The PDK used here is IHP SG13G2 with a modified .lib file: the timing, capacitance and power values were changed, while the .lef, .gds and wire RC files are unchanged. All results below are for the modified .lib, and differ from what the original PDK gives.

[src/rtl/alu_serial.sv]
// alu_serial: digit-serial ALU built from chained 1-bit slices.
// It processes DIGIT bits per cycle, LSB first, behind a start/busy/done handshake.
// Results and flags are registered on the FIN edge and held until the next accept.
module alu_serial #(
  parameter int WIDTH = 32,
  parameter int DIGIT = 1
) (
  input  logic             clk,
  input  logic             rst_n,
  input  logic             start,
  input  logic [2:0]       op,
  input  logic [WIDTH-1:0] a,
  input  logic [WIDTH-1:0] b,
  output logic             busy,
  output logic             done,
  output logic [WIDTH-1:0] result,
  output logic             carry_out,
  output logic             overflow,
  output logic             zero
);

  localparam int N  = WIDTH / DIGIT;
  localparam int CW = (N > 1) ? $clog2(N) : 1;
  localparam logic [CW-1:0] LAST = CW'(N - 1);

  localparam logic [2:0] OP_AND = 3'b000;
  localparam logic [2:0] OP_OR  = 3'b001;
  localparam logic [2:0] OP_ADD = 3'b010;
  localparam logic [2:0] OP_XOR = 3'b011;
  localparam logic [2:0] OP_NOR = 3'b100;
  localparam logic [2:0] OP_RSV = 3'b101;
  localparam logic [2:0] OP_SUB = 3'b110;
  localparam logic [2:0] OP_SLT = 3'b111;

  typedef enum logic [1:0] {IDLE = 2'd0, RUN = 2'd1, FIN = 2'd2} state_t;

  state_t               state_r, state_nx_s;
  logic [WIDTH-1:0]     a_r, b_r, res_sh_r, final_s;
  logic [2:0]           op_r;
  logic [CW-1:0]        cnt_r;
  logic                 carry_r, cmsb_r;
  logic [DIGIT-1:0]     dig_s;
  logic                 c_s, ai_s, bi_s, cin_top_s, carry_nx_s;
  logic                 inv_s, arith_s, ovf_s;
  logic [WIDTH+DIGIT-1:0] res_wide_s;

  assign inv_s   = (op_r == OP_SUB) || (op_r == OP_SLT);
  assign arith_s = (op_r == OP_ADD) || inv_s;
  assign ovf_s   = cmsb_r ^ carry_r;
  assign res_wide_s = {dig_s, res_sh_r};

  // State register.
  always_ff @(posedge clk or negedge rst_n) begin
    if (!rst_n) begin
      state_r <= IDLE;
    end else begin
      state_r <= state_nx_s;
    end
  end

  // Next-state logic: IDLE -> RUN on start, RUN for N cycles, one FIN cycle.
  always_comb begin
    state_nx_s = state_r;
    case (state_r)
      IDLE:    state_nx_s = start ? RUN : IDLE;
      RUN:     state_nx_s = (cnt_r == LAST) ? FIN : RUN;
      FIN:     state_nx_s = IDLE;
      default: state_nx_s = IDLE;
    endcase
  end

  // Output decode: busy covers both the RUN and FIN states.
  always_comb begin
    busy = 1'b0;
    case (state_r)
      RUN:     busy = 1'b1;
      FIN:     busy = 1'b1;
      default: busy = 1'b0;
    endcase
  end

  // Chained slices on the low digit; cin_top_s captures the carry into the top slice.
  always_comb begin
    dig_s     = '0;
    c_s       = carry_r;
    cin_top_s = carry_r;
    ai_s      = 1'b0;
    bi_s      = 1'b0;
    for (int i = 0; i < DIGIT; i++) begin
      ai_s      = a_r[i];
      bi_s      = b_r[i] ^ inv_s;
      cin_top_s = c_s;
      case (op_r)
        OP_AND:  dig_s[i] = a_r[i] & b_r[i];
        OP_OR:   dig_s[i] = a_r[i] | b_r[i];
        OP_XOR:  dig_s[i] = a_r[i] ^ b_r[i];
        OP_NOR:  dig_s[i] = ~(a_r[i] | b_r[i]);
        OP_ADD:  dig_s[i] = ai_s ^ bi_s ^ c_s;
        OP_SUB:  dig_s[i] = ai_s ^ bi_s ^ c_s;
        OP_SLT:  dig_s[i] = ai_s ^ bi_s ^ c_s;
        default: dig_s[i] = 1'b0;
      endcase
      c_s = (ai_s & bi_s) | (ai_s & c_s) | (bi_s & c_s);
    end
    carry_nx_s = c_s;
  end

  // Final result selection; SLT uses the overflow-corrected sign of A-B.
  always_comb begin
    final_s = '0;
    case (op_r)
      OP_SLT:  final_s[0] = res_sh_r[WIDTH-1] ^ ovf_s;
      OP_RSV:  final_s = '0;
      default: final_s = res_sh_r;
    endcase
  end

  // Datapath: accept/latch in IDLE, shift per digit in RUN, publish results in FIN.
  always_ff @(posedge clk or negedge rst_n) begin
    if (!rst_n) begin
      a_r       <= '0;
      b_r       <= '0;
      op_r      <= 3'b000;
      cnt_r     <= '0;
      carry_r   <= 1'b0;
      cmsb_r    <= 1'b0;
      res_sh_r  <= '0;
      result    <= '0;
      carry_out <= 1'b0;
      overflow  <= 1'b0;
      zero      <= 1'b0;
    end else begin
      case (state_r)
        IDLE: begin
          if (start) begin
            a_r       <= a;
            b_r       <= b;
            op_r      <= op;
            cnt_r     <= '0;
            carry_r   <= (op == OP_SUB) || (op == OP_SLT);
            cmsb_r    <= 1'b0;
            res_sh_r  <= '0;
            result    <= '0;
            carry_out <= 1'b0;
            overflow  <= 1'b0;
            zero      <= 1'b0;
          end
        end
        RUN: begin
          a_r      <= a_r >> DIGIT;
          b_r      <= b_r >> DIGIT;
          res_sh_r <= res_wide_s[WIDTH+DIGIT-1:DIGIT];
          carry_r  <= carry_nx_s;
          if (cnt_r == LAST) begin
            cmsb_r <= cin_top_s;
          end
          cnt_r <= cnt_r + CW'(1);
        end
        FIN: begin
          result    <= final_s;
          carry_out <= arith_s & carry_r;
          overflow  <= arith_s & ovf_s;
          zero      <= (final_s == '0);
        end
        default: begin
          cnt_r <= '0;
        end
      endcase
    end
  end

  // done is a registered one-cycle pulse on the edge that leaves FIN.
  always_ff @(posedge clk or negedge rst_n) begin
    if (!rst_n) begin
      done <= 1'b0;
    end else begin
      done <= (state_r == FIN);
    end
  end

endmodule

[config.mk]
export PLATFORM = ihp-sg13g2
export DESIGN_NAME = alu_serial
export DESIGN_NICKNAME = d
export VERILOG_FILES = /design/src/rtl/alu_serial.sv
export SDC_FILE = /design/constraint.sdc
export NUM_CORES = 1
export LEC_CHECK = 0
export BUFFER_PORTS_ARGS = -buffer_cell sg13g2_buf_2
export CAP_MARGIN = 20
export CORE_ASPECT_RATIO = 2
export CORE_MARGIN = 22
export CORE_UTILIZATION = 30
export DETAILED_ROUTE_END_ITERATION = 12
export LIB_FILES = /design/modified/sg13g2_stdcell_typ_1p20V_25C.lib
export PLACE_DENSITY_LB_ADDON = 0.3
export SETUP_SLACK_MARGIN = 0.05
export SYNTH_ARGS = -nofsm -noshare
export SYNTH_HDL_FRONTEND = slang
export SYNTH_SLANG_ARGS = --single-unit
[constraint.sdc]
create_clock -name clk -period 2.6 [get_ports clk]
set_input_delay 0 -clock clk [delete_from_list [all_inputs] [get_ports clk]]
set_output_delay 0 -clock clk [all_outputs]
set_load 0.01 [all_outputs]
[ihp-sg13g2_excerpts/config.mk]
# From ihp-sg13g2/config.mk (excerpt)
# The design's config.mk overrides what is set with ?=.
export DONT_USE_CELLS += \
sg13g2_lgcp_1 \
sg13g2_sighold \
sg13g2_slgcp_1 \
sg13g2_dfrbp_2
export CORE_MARGIN ?= 17.5
export PLACE_DENSITY ?= 0.65
export MIN_ROUTING_LAYER    ?= Metal2
export MAX_ROUTING_LAYER    ?= Metal5
[ihp-sg13g2_excerpts/tech.lef]
# From ihp-sg13g2/lef/sg13g2_tech.lef (excerpt)
LAYER Metal1
  TYPE ROUTING ;
  DIRECTION HORIZONTAL ;
  PITCH 0.42 ;
  WIDTH 0.16 ;
END Metal1
LAYER Metal2
  TYPE ROUTING ;
  DIRECTION VERTICAL ;
  PITCH 0.48 ;
  WIDTH 0.20 ;
END Metal2
LAYER Metal3
  TYPE ROUTING ;
  DIRECTION HORIZONTAL ;
  PITCH 0.42 ;
  WIDTH 0.20 ;
END Metal3
LAYER Metal4
  TYPE ROUTING ;
  DIRECTION VERTICAL ;
  PITCH 0.48 ;
  WIDTH 0.20 ;
END Metal4
LAYER Metal5
  TYPE ROUTING ;
  DIRECTION HORIZONTAL ;
  PITCH 0.42 ;
  WIDTH 0.20 ;
END Metal5
# From ihp-sg13g2/lef/sg13g2_stdcell.lef (excerpt)
SITE CoreSite
  CLASS CORE ;
  SIZE 0.48 BY 3.78 ;
END CoreSite
[ihp-sg13g2_excerpts/setRC.tcl]
# From ihp-sg13g2/setRC.tcl (excerpt)
# Resistance in kohm and capacitance in pF, per um of wire. Final timing uses extracted values instead.
set_layer_rc -layer Metal2 -resistance 2.53519E-03 -capacitance 1.69121E-04
set_layer_rc -layer Metal3 -resistance 1.54329E-03 -capacitance 1.82832E-04
set_layer_rc -layer Metal4 -resistance 6.31424E-04 -capacitance 1.66454E-04
set_layer_rc -layer Metal5 -resistance 6.84051E-04 -capacitance 8.57431E-05
set_wire_rc -signal -resistance 2.07259E-03 -capacitance 1.73072E-04
set_wire_rc -clock -resistance 2.48603E-03 -capacitance 1.44812E-04
[ihp-sg13g2_excerpts/modified/cells.lib]
/* Modified .lib (not the original IHP SG13G2 values) */
/* Excerpt of the modified library that the flow read. Cells: for some kinds of gate, the type with
   the most total area after synthesis. It also covers part of the worst setup path after layout.
   Some of that path's arcs have their delay table, with only the index points near the path's slews
   and loads. Of an arc's conditions, only those that set its delay on the path are kept. The other
   tables are samples, cut to their first index points. Other cells, attributes and tables are
   omitted. */
/* /design/modified/sg13g2_stdcell_typ_1p20V_25C.lib (modified) */
library (sg13g2_stdcell_typ_1p20V_25C) {
  delay_model : table_lookup;
  capacitive_load_unit (1,pf);
  leakage_power_unit : "1pW";
  time_unit : "1ns";
  voltage_unit : "1V";
  nom_voltage : 1.2;
  power_lut_template (POWER_7x7ds1) {
    variable_1 : input_transition_time;
    variable_2 : total_output_net_capacitance;
  }
  lu_table_template (TIMING_DELAY_7x7ds1) {
    variable_1 : input_net_transition;
    variable_2 : total_output_net_capacitance;
  }
  power_lut_template (passive_POWER_7x1ds1) {
    variable_1 : input_transition_time;
  }
  cell (sg13g2_a22oi_1) {
    area : 10.8486;
    cell_leakage_power : 202.743;
    pin (Y) {
      direction : "output";
      function : "!((A1*A2)+(B1*B2))";
      timing () {
        related_pin : "A1";
        timing_sense : negative_unate;
        timing_type : combinational;
        cell_rise (TIMING_DELAY_7x7ds1) {
          index_1 ("0.0186, 0.0966, 0.174");
          index_2 ("0.001, 0.0234");
          values ( \
            "0.0470455, 0.161429", \
            "0.0713644, 0.190405", \
            "0.0858259, 0.214524" \
          );
        }
      }
      internal_power () {
        related_pin : "B2";
        rise_power (POWER_7x7ds1) {
          index_1 ("0.0186, 0.0966, 0.174");
          index_2 ("0.001, 0.0234");
          values ( \
            "0.00408461, 0.00447031", \
            "0.00366661, 0.00411339", \
            "0.00374934, 0.00408275" \
          );
        }
      }
    }
    pin (A1) {
      direction : "input";
      capacitance : 0.00226564;
      rise_capacitance : 0.00224882;
      fall_capacitance : 0.00228245;
    }
    pin (A2) {
      direction : "input";
      capacitance : 0.00225985;
      rise_capacitance : 0.00229735;
      fall_capacitance : 0.00222236;
    }
    pin (B1) {
      direction : "input";
      capacitance : 0.00221765;
      rise_capacitance : 0.00231779;
      fall_capacitance : 0.00211751;
    }
    pin (B2) {
      direction : "input";
      capacitance : 0.00220123;
      rise_capacitance : 0.00224752;
      fall_capacitance : 0.00215496;
    }
  }
  cell (sg13g2_and2_1) {
    area : 9.072;
    cell_leakage_power : 136.234;
    pin (X) {
      direction : "output";
      function : "(A*B)";
      timing () {
        related_pin : "A";
        timing_sense : positive_unate;
        timing_type : combinational;
        cell_rise (TIMING_DELAY_7x7ds1) {
          index_1 ("0.0186, 0.0966, 0.174");
          index_2 ("0.001, 0.0234, 0.039");
          values ( \
            "0.0868497, 0.176957, 0.234208", \
            "0.129018, 0.220401, 0.277552", \
            "0.15669, 0.249155, 0.306603" \
          );
        }
      }
    }
    pin (A) {
      direction : "input";
      capacitance : 0.00185607;
      rise_capacitance : 0.00185739;
      fall_capacitance : 0.00185474;
    }
    pin (B) {
      direction : "input";
      capacitance : 0.00185137;
      rise_capacitance : 0.00189033;
      fall_capacitance : 0.0018124;
    }
  }
  cell (sg13g2_buf_1) {
    area : 7.2576;
    pin (X) {
      direction : "output";
      function : "A";
      timing () {
        related_pin : "A";
        timing_sense : positive_unate;
        timing_type : combinational;
        cell_rise (TIMING_DELAY_7x7ds1) {
          index_1 ("0.0186, 0.0966, 0.174");
          index_2 ("0.001, 0.0234, 0.039");
          values ( \
            "0.0586471, 0.136072, 0.187491", \
            "0.0979097, 0.176089, 0.227592", \
            "0.12247, 0.201519, 0.252925" \
          );
        }
      }
    }
    pin (A) {
      direction : "input";
      capacitance : 0.00212759;
      rise_capacitance : 0.00215517;
      fall_capacitance : 0.00210001;
    }
  }
  cell (sg13g2_buf_4) {
    area : 14.5152;
    pin (X) {
      direction : "output";
      function : "A";
      timing () {
        related_pin : "A";
        timing_sense : positive_unate;
        timing_type : combinational;
        cell_rise (TIMING_DELAY_7x7ds1) {
          index_1 ("0.174, 0.3294, 0.6408");
          index_2 ("0.001, 0.0936");
          values ( \
            "0.167641, 0.261174", \
            "0.219499, 0.319363", \
            "0.29547, 0.405468" \
          );
        }
      }
    }
    pin (A) {
      direction : "input";
      capacitance : 0.00348002;
      rise_capacitance : 0.00362765;
      fall_capacitance : 0.0033324;
    }
  }
  cell (sg13g2_buf_8) {
    area : 23.5872;
    cell_leakage_power : 907.424;
    pin (X) {
      direction : "output";
      function : "A";
    }
    pin (A) {
      direction : "input";
      capacitance : 0.00805183;
      rise_capacitance : 0.00818632;
      fall_capacitance : 0.00791736;
    }
  }
  cell (sg13g2_dfrbpq_1) {
    area : 48.9888;
    cell_leakage_power : 551.357;
    pin (Q) {
      direction : "output";
      function : "IQ";
      timing () {
        related_pin : "CLK";
        timing_sense : non_unate;
        timing_type : rising_edge;
        cell_fall (TIMING_DELAY_7x7ds1) {
          index_1 ("0.0186, 0.0966");
          index_2 ("0.0234, 0.039");
          values ( \
            "0.192389, 0.224233", \
            "0.227105, 0.259075" \
          );
        }
      }
    }
    pin (CLK) {
      direction : "input";
      capacitance : 0.00204956;
      rise_capacitance : 0.00219732;
      fall_capacitance : 0.00187718;
      internal_power () {
        rise_power (passive_POWER_7x1ds1) {
          index_1 ("0.0186, 0.0966");
          values ( \
            "0.0115991, 0.0111935" \
          );
        }
      }
    }
    pin (D) {
      direction : "input";
      capacitance : 0.00105052;
      rise_capacitance : 0.00104305;
      fall_capacitance : 0.00105799;
    }
    pin (RESET_B) {
      direction : "input";
      capacitance : 0.00376413;
      rise_capacitance : 0.00377148;
      fall_capacitance : 0.003758;
    }
    ff (IQ,IQN) {
      clear : "RESET_B'";
      clocked_on : "CLK";
      next_state : "D";
    }
  }
  cell (sg13g2_inv_1) {
    area : 5.4432;
    cell_leakage_power : 81.9042;
    pin (Y) {
      direction : "output";
      function : "!(A)";
      timing () {
        related_pin : "A";
        timing_sense : negative_unate;
        timing_type : combinational;
        cell_rise (TIMING_DELAY_7x7ds1) {
          index_1 ("0.0186, 0.0966, 0.174");
          index_2 ("0.001, 0.0234");
          values ( \
            "0.0185082, 0.0764072", \
            "0.0358501, 0.114641", \
            "0.0445134, 0.144927" \
          );
        }
      }
    }
    pin (A) {
      direction : "input";
      capacitance : 0.00223661;
      rise_capacitance : 0.00227698;
      fall_capacitance : 0.00219625;
    }
  }
  cell (sg13g2_mux2_1) {
    area : 18.144;
    cell_leakage_power : 253.729;
    pin (X) {
      direction : "output";
      function : "(!S*A0)+(S*A1)";
      timing () {
        related_pin : "A0";
        timing_sense : positive_unate;
        timing_type : combinational;
        cell_rise (TIMING_DELAY_7x7ds1) {
          index_1 ("0.0186, 0.0966");
          index_2 ("0.001, 0.0234");
          values ( \
            "0.0863164, 0.163473", \
            "0.125117, 0.202637" \
          );
        }
      }
    }
    pin (A0) {
      direction : "input";
      capacitance : 0.00233566;
      rise_capacitance : 0.00237133;
      fall_capacitance : 0.00229999;
    }
    pin (A1) {
      direction : "input";
      capacitance : 0.00242307;
      rise_capacitance : 0.0024586;
      fall_capacitance : 0.00238755;
    }
    pin (S) {
      direction : "input";
      capacitance : 0.00424226;
      rise_capacitance : 0.00428114;
      fall_capacitance : 0.00420339;
    }
  }
  cell (sg13g2_nand2_1) {
    area : 7.2576;
    cell_leakage_power : 148.679;
    pin (Y) {
      direction : "output";
      function : "!(A*B)";
      timing () {
        related_pin : "B";
        timing_sense : negative_unate;
        timing_type : combinational;
        cell_fall (TIMING_DELAY_7x7ds1) {
          index_1 ("0.0966, 0.174");
          index_2 ("0.001, 0.0234");
          values ( \
            "0.0471586, 0.130397", \
            "0.0584372, 0.155124" \
          );
        }
      }
    }
    pin (A) {
      direction : "input";
      capacitance : 0.00202015;
      rise_capacitance : 0.00204935;
      fall_capacitance : 0.00199095;
    }
    pin (B) {
      direction : "input";
      capacitance : 0.00208468;
      rise_capacitance : 0.00216722;
      fall_capacitance : 0.00200214;
    }
  }
  cell (sg13g2_nor4_1) {
    area : 10.8864;
    cell_leakage_power : 173.586;
    pin (Y) {
      direction : "output";
      function : "!(A+B+C+D)";
      timing () {
        related_pin : "A";
        timing_sense : negative_unate;
        timing_type : combinational;
        cell_rise (TIMING_DELAY_7x7ds1) {
          index_1 ("0.0186, 0.0966");
          index_2 ("0.001, 0.0234");
          values ( \
            "0.0950134, 0.313734", \
            "0.115752, 0.335112" \
          );
        }
      }
    }
    pin (A) {
      direction : "input";
      capacitance : 0.00215046;
      rise_capacitance : 0.00212573;
      fall_capacitance : 0.00217518;
    }
    pin (B) {
      direction : "input";
      capacitance : 0.00216216;
      rise_capacitance : 0.00215559;
      fall_capacitance : 0.00216873;
    }
    pin (C) {
      direction : "input";
      capacitance : 0.00214008;
      rise_capacitance : 0.00215004;
      fall_capacitance : 0.00213011;
    }
    pin (D) {
      direction : "input";
      capacitance : 0.00203946;
      rise_capacitance : 0.00210561;
      fall_capacitance : 0.00197333;
    }
  }
  cell (sg13g2_o21ai_1) {
    area : 9.072;
    cell_leakage_power : 154.501;
    pin (Y) {
      direction : "output";
      function : "!((A1+A2)*B1)";
      timing () {
        related_pin : "A1";
        timing_sense : negative_unate;
        timing_type : combinational;
        cell_rise (TIMING_DELAY_7x7ds1) {
          index_1 ("0.0186, 0.0966");
          index_2 ("0.001, 0.0234, 0.039");
          values ( \
            "0.0554784, 0.18561, 0.274717", \
            "0.0791391, 0.212507, 0.301848" \
          );
        }
      }
      timing () {
        related_pin : "B1";
        timing_sense : negative_unate;
        timing_type : combinational;
        when : "(!A1 * A2)";
        cell_rise (TIMING_DELAY_7x7ds1) {
          index_1 ("0.0186, 0.0966");
          index_2 ("0.001, 0.0234");
          values ( \
            "0.0217554, 0.0862063", \
            "0.0414934, 0.122222" \
          );
        }
      }
      internal_power () {
        related_pin : "B1";
        rise_power (POWER_7x7ds1) {
          index_1 ("0.0186, 0.0966, 0.174");
          index_2 ("0.001, 0.0234");
          values ( \
            "0.0027273, 0.00355435", \
            "0.00248032, 0.00317425", \
            "0.0027191, 0.0029413" \
          );
        }
      }
    }
    pin (A1) {
      direction : "input";
      capacitance : 0.00262981;
      rise_capacitance : 0.00270206;
      fall_capacitance : 0.00255756;
    }
    pin (A2) {
      direction : "input";
      capacitance : 0.00260567;
      rise_capacitance : 0.00275148;
      fall_capacitance : 0.00245985;
    }
    pin (B1) {
      direction : "input";
      capacitance : 0.00250351;
      rise_capacitance : 0.0025737;
      fall_capacitance : 0.00243332;
    }
  }
  cell (sg13g2_or2_1) {
    area : 9.072;
    cell_leakage_power : 228.641;
    pin (X) {
      direction : "output";
      function : "(A+B)";
      timing () {
        related_pin : "A";
        timing_sense : positive_unate;
        timing_type : combinational;
        cell_rise (TIMING_DELAY_7x7ds1) {
          index_1 ("0.0186, 0.0966, 0.174");
          index_2 ("0.001, 0.0234");
          values ( \
            "0.0580577, 0.126011", \
            "0.0963363, 0.164829", \
            "0.121022, 0.19041" \
          );
        }
      }
    }
    pin (A) {
      direction : "input";
      capacitance : 0.00185156;
      rise_capacitance : 0.00184448;
      fall_capacitance : 0.00185864;
    }
    pin (B) {
      direction : "input";
      capacitance : 0.00172284;
      rise_capacitance : 0.00176172;
      fall_capacitance : 0.00168395;
    }
  }
  cell (sg13g2_xnor2_1) {
    area : 14.5152;
    cell_leakage_power : 220.087;
    pin (Y) {
      direction : "output";
      function : "!(A^B)";
      timing () {
        related_pin : "A";
        timing_sense : non_unate;
        timing_type : combinational;
        cell_rise (TIMING_DELAY_7x7ds1) {
          index_1 ("0.0186, 0.0966, 0.174");
          index_2 ("0.001, 0.0234");
          values ( \
            "0.0495005, 0.169638", \
            "0.0745634, 0.198911", \
            "0.090133, 0.224194" \
          );
        }
      }
    }
    pin (A) {
      direction : "input";
      capacitance : 0.004385;
      rise_capacitance : 0.00441088;
      fall_capacitance : 0.00435911;
    }
    pin (B) {
      direction : "input";
      capacitance : 0.00396888;
      rise_capacitance : 0.0039855;
      fall_capacitance : 0.00395227;
    }
  }
}
# results with the modified .lib
Yosys cells after proc, flatten, opt, wreduce, memory -nomap -nowiden
Cells that the tools add are included.
{ "totals": {"romBits": 0, "ram_bits": 0, "elab_cells": 85, "out_inout_bits": 37, "latchBits": 0, "reg_bits": 144, "n_memories": 0, "in_bits": 70} }
{ "classes": {"n_lt_le_gt_ge": 0, "reduce_logical": 16, "n_div": 0, "n_mux": 24, "bitwise_logic": 17, "mul": 0, "n_eq_ne": 14, "shift": 0, "addsub": 1} }
{ "op_table": {"columns": ["cell", "n"], "rows": [
  ["$pmux 32 s2", 4],
  ["$mux 32", 3],
  ["$logic_not 32->1", 1],
  ["$mux 31", 1],
  ["$eq 3x3->1 const B", 6],
  ["$pmux 5 s3", 1],
  ["$pmux 1 s2", 6],
  ["$reduce_and 2->1", 4],
  ["$and 1x1->1", 6],
  ["$eq 3x2->1 const B", 2],
  ["$xor 1x1->1", 6],
  ["$add 5x1->5 const B", 1],
  ["$eq 5x5->1 const B", 1],
  ["$mux 1", 5],
  ["$mux 5", 1],
  ["$pmux 1 s5", 1],
  ["$ne 2x2->1 const B", 2],
  ["$pmux 2 s2", 1],
  ["$reduce_bool 2->1", 2],
  ["$reduce_or 2->1", 2],
  ["$eq 3x1->1 const B", 1],
  ["$logic_not 3->1", 1],
  ["$logic_or 1x1->1", 3],
  ["$or 1x1->1", 3],
  ["7 further kinds", 8]
]} }

Longest topological paths before layout
{ "logic_depth": {"depth_word": 7, "mapped_depth": 8, "ltp_nobuf": 5} }

Worst setup path after synthesis
No wires, ideal clock.
{ "synth_timing": {"kind": "reg2reg", "from": "reg state_r[0]", "to": "reg cmsb_r", "path_buffers": 2, "setup_slack_ns": 1.706, "period_less_slack_ns": 0.894, "path_stages_with_launch": 7, "arrival_ns": 0.781, "setup_ns": 0.113, "required_time_ns": 2.487, "path_cell_list": "dfrbpq_1 -> buf_8 -> inv_4 -> nor2_2 -> buf_8 -> and3_2 -> mux2_1"} }
{ "synth_between": {"elab_chain_len": 3, "word_cells_on_any_way": 7, "classes_between": "eq/ne: 3; mux: 1; reduce/logical: 3"} }
{ "synth_rtl": {"columns": ["item", "line_no", "source"], "rows": [
  ["start, declared", "37", "state_t state_r, state_nx_s;"],
  ["start signal, assigned", "57", "state_r <= state_nx_s;"],
  ["$eq 2x1->1 or $logic_not 2->1 (tied branches)", "133", "case (state_r)"],
  ["$ne 2x2->1 (no line) or $reduce_bool 2->1 (tied branches)", null, null],
  ["$reduce_and 3->1 (no line)", null, null],
  ["end signal, assigned", "155", "cmsb_r <= cin_top_s;"],
  ["end, declared", "41", "logic carry_r, cmsb_r;"]
]} }
Several ways; a longest one is shown, not always the timed one.
A chain may end at the register's enable or synchronous reset.

Worst setup path in the final report
{ "layout_timing": {"from": "reg state_r[0]", "to": "reg b_r[8]"} }
{ "layout_between": {"elab_chain_len": 3, "word_cells_on_any_way": 6, "classes_between": "eq/ne: 2; mux: 1; reduce/logical: 3"} }
{ "layout_rtl": {"columns": ["item", "line_no", "source"], "rows": [
  ["$eq 2x1->1 or $logic_not 2->1 (tied branches)", "133", null],
  ["$reduce_bool 2->1 (no line) or $ne 2x2->1 (tied branches)", null, null],
  ["$reduce_and 2->1 (no line)", null, null],
  ["end signal, assigned", "151", "b_r <= b_r >> DIGIT;"],
  ["end, declared", "38", "logic [WIDTH-1:0] a_r, b_r, res_sh_r, final_s;"]
]} }
Several ways; a longest one is shown, not always the timed one.

Use of the excerpt's cells after synthesis
{ "synth_cell_usage": {"columns": ["cell_type", "n", "total_area_um2"], "rows": [
  ["dfrbpq_1", 144, 7054.4],
  ["a22oi_1", 68, 737.7],
  ["o21ai_1", 78, 707.6],
  ["buf_8", 27, 636.9],
  ["and2_1", 66, 598.8],
  ["nand2_1", 75, 544.3],
  ["inv_1", 72, 391.9],
  ["nor4_1", 7, 76.2],
  ["xnor2_1", 4, 58.1],
  ["mux2_1", 3, 54.4],
  ["or2_1", 4, 36.3],
  ["buf_4", 2, 29.0],
  ["buf_1", 2, 14.5],
  ["types not in the excerpt (16)", 110, 1079.6],
  ["total", 662, 12019.6]
]} }

Slew, load and delay along the final worst setup path
With extracted wires. A load is pins plus wire; the timer also models wire resistance, so a delay can differ from the table's value at that load.
{ "layout_path_start": {"kind": "reg2reg", "launch_clock_arrival_ns": 0.3330} }
{ "layout_arcs": {"columns": ["cell_type", "pins", "edge_in_out", "input_wire_delay_ns", "in_slew_ns", "load_cap_pF", "cell_delay_ns", "t_out_ns"], "rows": [
  ["dfrbpq_1", "CLK -> Q", "rise -> fall", 0.0000, 0.0239, 0.0254, 0.1988, 0.5318],
  ["o21ai_1", "A1 -> Y", "fall -> rise", 0.0001, 0.0770, 0.0235, 0.2060, 0.7379],
  ["buf_4", "A -> X", "rise -> rise", 0.0001, 0.2130, 0.0484, 0.2288, 0.9668],
  ["buf_1", "A -> X", "rise -> rise", 0.0005, 0.0813, 0.0340, 0.2028, 1.1702],
  ["buf_1", "A -> X", "rise -> rise", 0.0010, 0.1705, 0.0170, 0.1776, 1.3487],
  ["buf_1", "A -> X", "rise -> rise", 0.0002, 0.0933, 0.0265, 0.1843, 1.5332],
  ["nand2_1", "B -> Y", "rise -> fall", 0.0004, 0.1346, 0.0034, 0.0625, 1.5960],
  ["o21ai_1", "B1 -> Y", "fall -> rise", 0.0000, 0.0352, 0.0030, 0.0320, 1.6281]
]} }
{ "layout_path_end": {"arrival_ns": 1.6281, "required_time_ns": 2.8196, "setup_slack_ns": 1.1915} }

# results with the modified .lib
==> run_results.csv <==
group,metric,value,unit
min_path,min_to,"b_r[18]$_DFFE_PN0P_",
place,dpl.hpwl,18.89,mm
setup_path,cp-end-kind,"flop",
floorplan,start_util,0.3046,
routing,dr.pass1.iters,4,
timing,setup_viol,0,
floorplan,n_tap_cell,0,
timing,hold_violations,0,
timing,period_share,0.5417,
setup_path,reg2reg_slack,1190,ps
setup_path,worstReg2RegEnd,"b_r[8]$_DFFE_PN0P_",
setup_path,arrival,1630,ps
clock_network,clk_latency,340,ps
timing,max_freq,710.0,MHz
grt,grt_pass1_wl,39.06,mm
setup_path,cp.required,2820,ps
finish,nNetsFinal,997,
logic_synthesis,synth_compound_area_frac,0.1728,
min_path,worstHoldStart,"b_r[18]$_DFFE_PN0P_",
timing,relSlewSlack,0.8874,
setup_path,critical_path_class,"reg2reg",
power,ir_worst_vdd,0.007600,V
clock_network,post-cts-setup-buffer-count,0,
finish,final_cell_mix,"144 x dfrbpq_1, 107 x buf_2, 100 x buf_1",
logic_synthesis,synth.distinct_cells,29,
place,gp_congestion,0.5012,
clock_network,cts_tree,"built",
setup_path,path_cells,"o21ai_1, buf_4, buf_1, buf_1, buf_1, nand2_1, o21ai_1",
floorplan,die_area,60690,µm²
setup_path,cpLargestDelayFamily,"buffers and inverters",
timing,min_period,1409,ps
logic_synthesis,avgSynthCellArea,18.16,µm²
routing,drtAntennaViolNets,0,
logic_synthesis,synth_xor_area_frac,0.009661,
floorplan,design.core.area,39470,µm²
grt,antenna_found_initial,0,
timing,max_slew.worst_pin.slew,282.3,ps
setup_path,crit_path_frequent_cell,"buf_1",
timing,skew,5.374,ps
logic_synthesis,syn_nets,732,
outcome,status,"finished with violations",
outcome,violations,"fanout limit",
grt,grt_max_degree,17,
clock_network,clk_pin_slew,20,ps
logic_synthesis,postSynthCellCount,662,
setup_path,max_stage_delay,230,ps
finish,drive_gt1_frac,0.1711,
setup_path,path_max_fanout,8,
routing,num_vias,5354,
power,power_density,687.7,nW/µm²
finish,fill_cells,2401,
power,p_leak,1635,nW
finish,final_common_cell,"dfrbpq_1",
logic_synthesis,yosysSeqAreaShare,0.5869,
min_path,hold_path_class,"reg2reg",
floorplan,ios,107,
logic_synthesis,synth_comb_area_leader,"compound AO/OA/AOI/OAI gates",
routing,initialDrtViolationCount,187,
finish,final_core_util,0.4109,
grt,track_usage,0.05769,
routing,avgRoutedWirePerCell,26.81,µm
run,maxCapViolations,0,
place,portBuffers,106,
finish,area_growth_syn_to_layout,34.92,%
routing,drc_errors,0,
setup_path,regToRegStartpoint,"state_r[0]$_DFF_PN0_",
floorplan,die_h,327.1,µm
clock_network,cts-htree-levels,5,
clock_network,cts.path.max_buffers,3,
grt,grt_pass1_vias,5692,
timing,grt_setup_unrepaired,"no",
routing,avgViaCountPerCell,5.690,
floorplan,die_x,185.6,µm
logic_synthesis,synthMuxAreaShare,0.004529,
setup_path,cp-start-kind,"flop",
clock_network,cts_root_buf,"buf_16",
logic_synthesis,synth-simple-area-share,0.1209,
clock_network,numClockSinks,144,
clock_network,cts_resized,0,
floorplan,placementRows,74,
setup_path,cp_num_buf_inv,4,
setup_path,worst-r2r-cell-count,7,
clock_network,cts_made_buffers,49,
routing,wl,25.23,mm
setup_path,crit_path_top_delay_cell,"buf_4",
logic_synthesis,syn_area,12020,µm²
finish,n_antenna_cell,0,
grt,gr-total-overflow,0,
logic_synthesis,ys_ff_latch,144,
logic_synthesis,yosysWarnings,1,
timing,fanout_violations,1,
timing,maxSlewViolCount,0,
timing,setup_tns,0,ps
clock_network,hold_buffers,69,
min_path,hold_depth,2,
[cell families (layout without fill, tap and decap cells)]
logic type | count (synthesis) | after routing
multiplexers | 3 | 3
XOR/XNOR | 8 | 8
AND/OR/NAND/NOR | 173 | 173
AO/OA/AOI/OAI | 214 | 214
flip-flops | 144 | 144
buffers and inverters | 120 | 399
[sequential cells by signal, indices dropped and copies added, names as in the netlist]
| register | flops |
|---|---|
| a_r | 32 |
| b_r | 32 |
| carry_out | 1 |
| carry_r | 1 |
| cmsb_r | 1 |
| cnt_r | 5 |
| done | 1 |
| op_r | 3 |
| overflow | 1 |
| res_sh_r | 32 |
| result | 32 |
| state_r | 2 |
| zero | 1 |
[per-layer routing]
| metal | GRT usage | up-vias | part of all wire | wire, µm |
|---|---|---|---|---|
| Metal5 | 0 | - | 0 | 0 |
| Metal4 | 0 | 0 | 0.012 | 291 |
| Metal3 | 0.08123 | 50 | 0.40 | 10050 |
| Metal2 | 0.1575 | 2397 | 0.59 | 14880 |
| Metal1 | - | 2907 | - | - |
[power breakdown]
part	internal (mW)	switching (mW)	total, mW
combinational	0.918	0.543	1.46
sequential	4.16	0.287	4.44
clock	4.38	0.867	5.25
total	9.46	1.70	11.2
[worst register-to-register path: stages, from the launching register on]
cell and delay [ps]:
dfrbpq_1 200, o21ai_1 210, buf_4 230, buf_1 200, buf_1 180, buf_1 180, nand2_1 60, o21ai_1 30
[per-stage QoR]
stage | setup WS (ps) | instances | power [mW] | hold WS, ps | instance area, µm²
after floorplan | 1706 | 662 | 5.570 | 75.78 | 12020
after global placement | 1228 | 807 | 5.833 | 184.5 | 12760
after detailed placement | 1195 | 807 | 5.849 | 181.3 | 12760
after CTS | 1188 | 941 | 11.23 | 238.7 | 16220
after global routing | 1020 | 941 | 11.55 | 243.1 | 16220
final | 1191 | 941 | 11.15 | 235.8 | 16220
[Yosys cell counts, drive strengths merged]
| cell type | count | area [µm²] |
|---|---|---|
| inv | 73 | 402.8 |
| nand3 | 5 | 45.36 |
| a21oi | 65 | 589.7 |
| a21o | 1 | 12.70 |
| nor3 | 3 | 27.22 |
| a221oi | 2 | 29.03 |
| o21ai | 78 | 707.6 |
| and3 | 2 | 25.40 |
| nand2 | 75 | 544.3 |
| a22oi | 68 | 737.7 |
| xor2 | 4 | 58.06 |
| or2 | 4 | 36.29 |
| nor4 | 7 | 76.20 |
| buf | 47 | 861.8 |
| nor2 | 5 | 43.55 |
| xnor2 | 4 | 58.06 |
| dfrbpq | 144 | 7054 |
| nand4 | 1 | 10.89 |
| and2 | 66 | 598.8 |
| mux2 | 3 | 54.43 |
| nand2b | 2 | 18.14 |
| nor2b | 3 | 27.22 |
[cell type report]
| class | count | area, µm² | area share |
|---|---|---|---|
| clock buffer | 65 | 2339 | 0.1442 |
| timing repair buffer | 261 | 2722 | 0.1678 |
| sequential | 144 | 7054 | 0.4349 |
| inverter | 73 | 402.8 | 0.02483 |
| multi-input combinational | 398 | 3703 | 0.2283 |
[worst max-delay path by stage]
| stage | from | endpoint | cells after the start |
|---|---|---|---|
| floorplan | state_r[0]$_DFF_PN0_ | cmsb_r$_DFFE_PN0P_ | 6 |
| global placement | state_r[1]$_DFF_PN0_ | result[6]$_DFFE_PN0P_ | 8 |
| detailed placement | state_r[0]$_DFF_PN0_ | b_r[8]$_DFFE_PN0P_ | 7 |
| CTS | state_r[0]$_DFF_PN0_ | b_r[8]$_DFFE_PN0P_ | 7 |
| global route | state_r[0]$_DFF_PN0_ | b_r[14]$_DFFE_PN0P_ | 7 |
| finish | state_r[0]$_DFF_PN0_ | b_r[8]$_DFFE_PN0P_ | 7 |
Note: power is estimated with default switching activity, not from simulation.
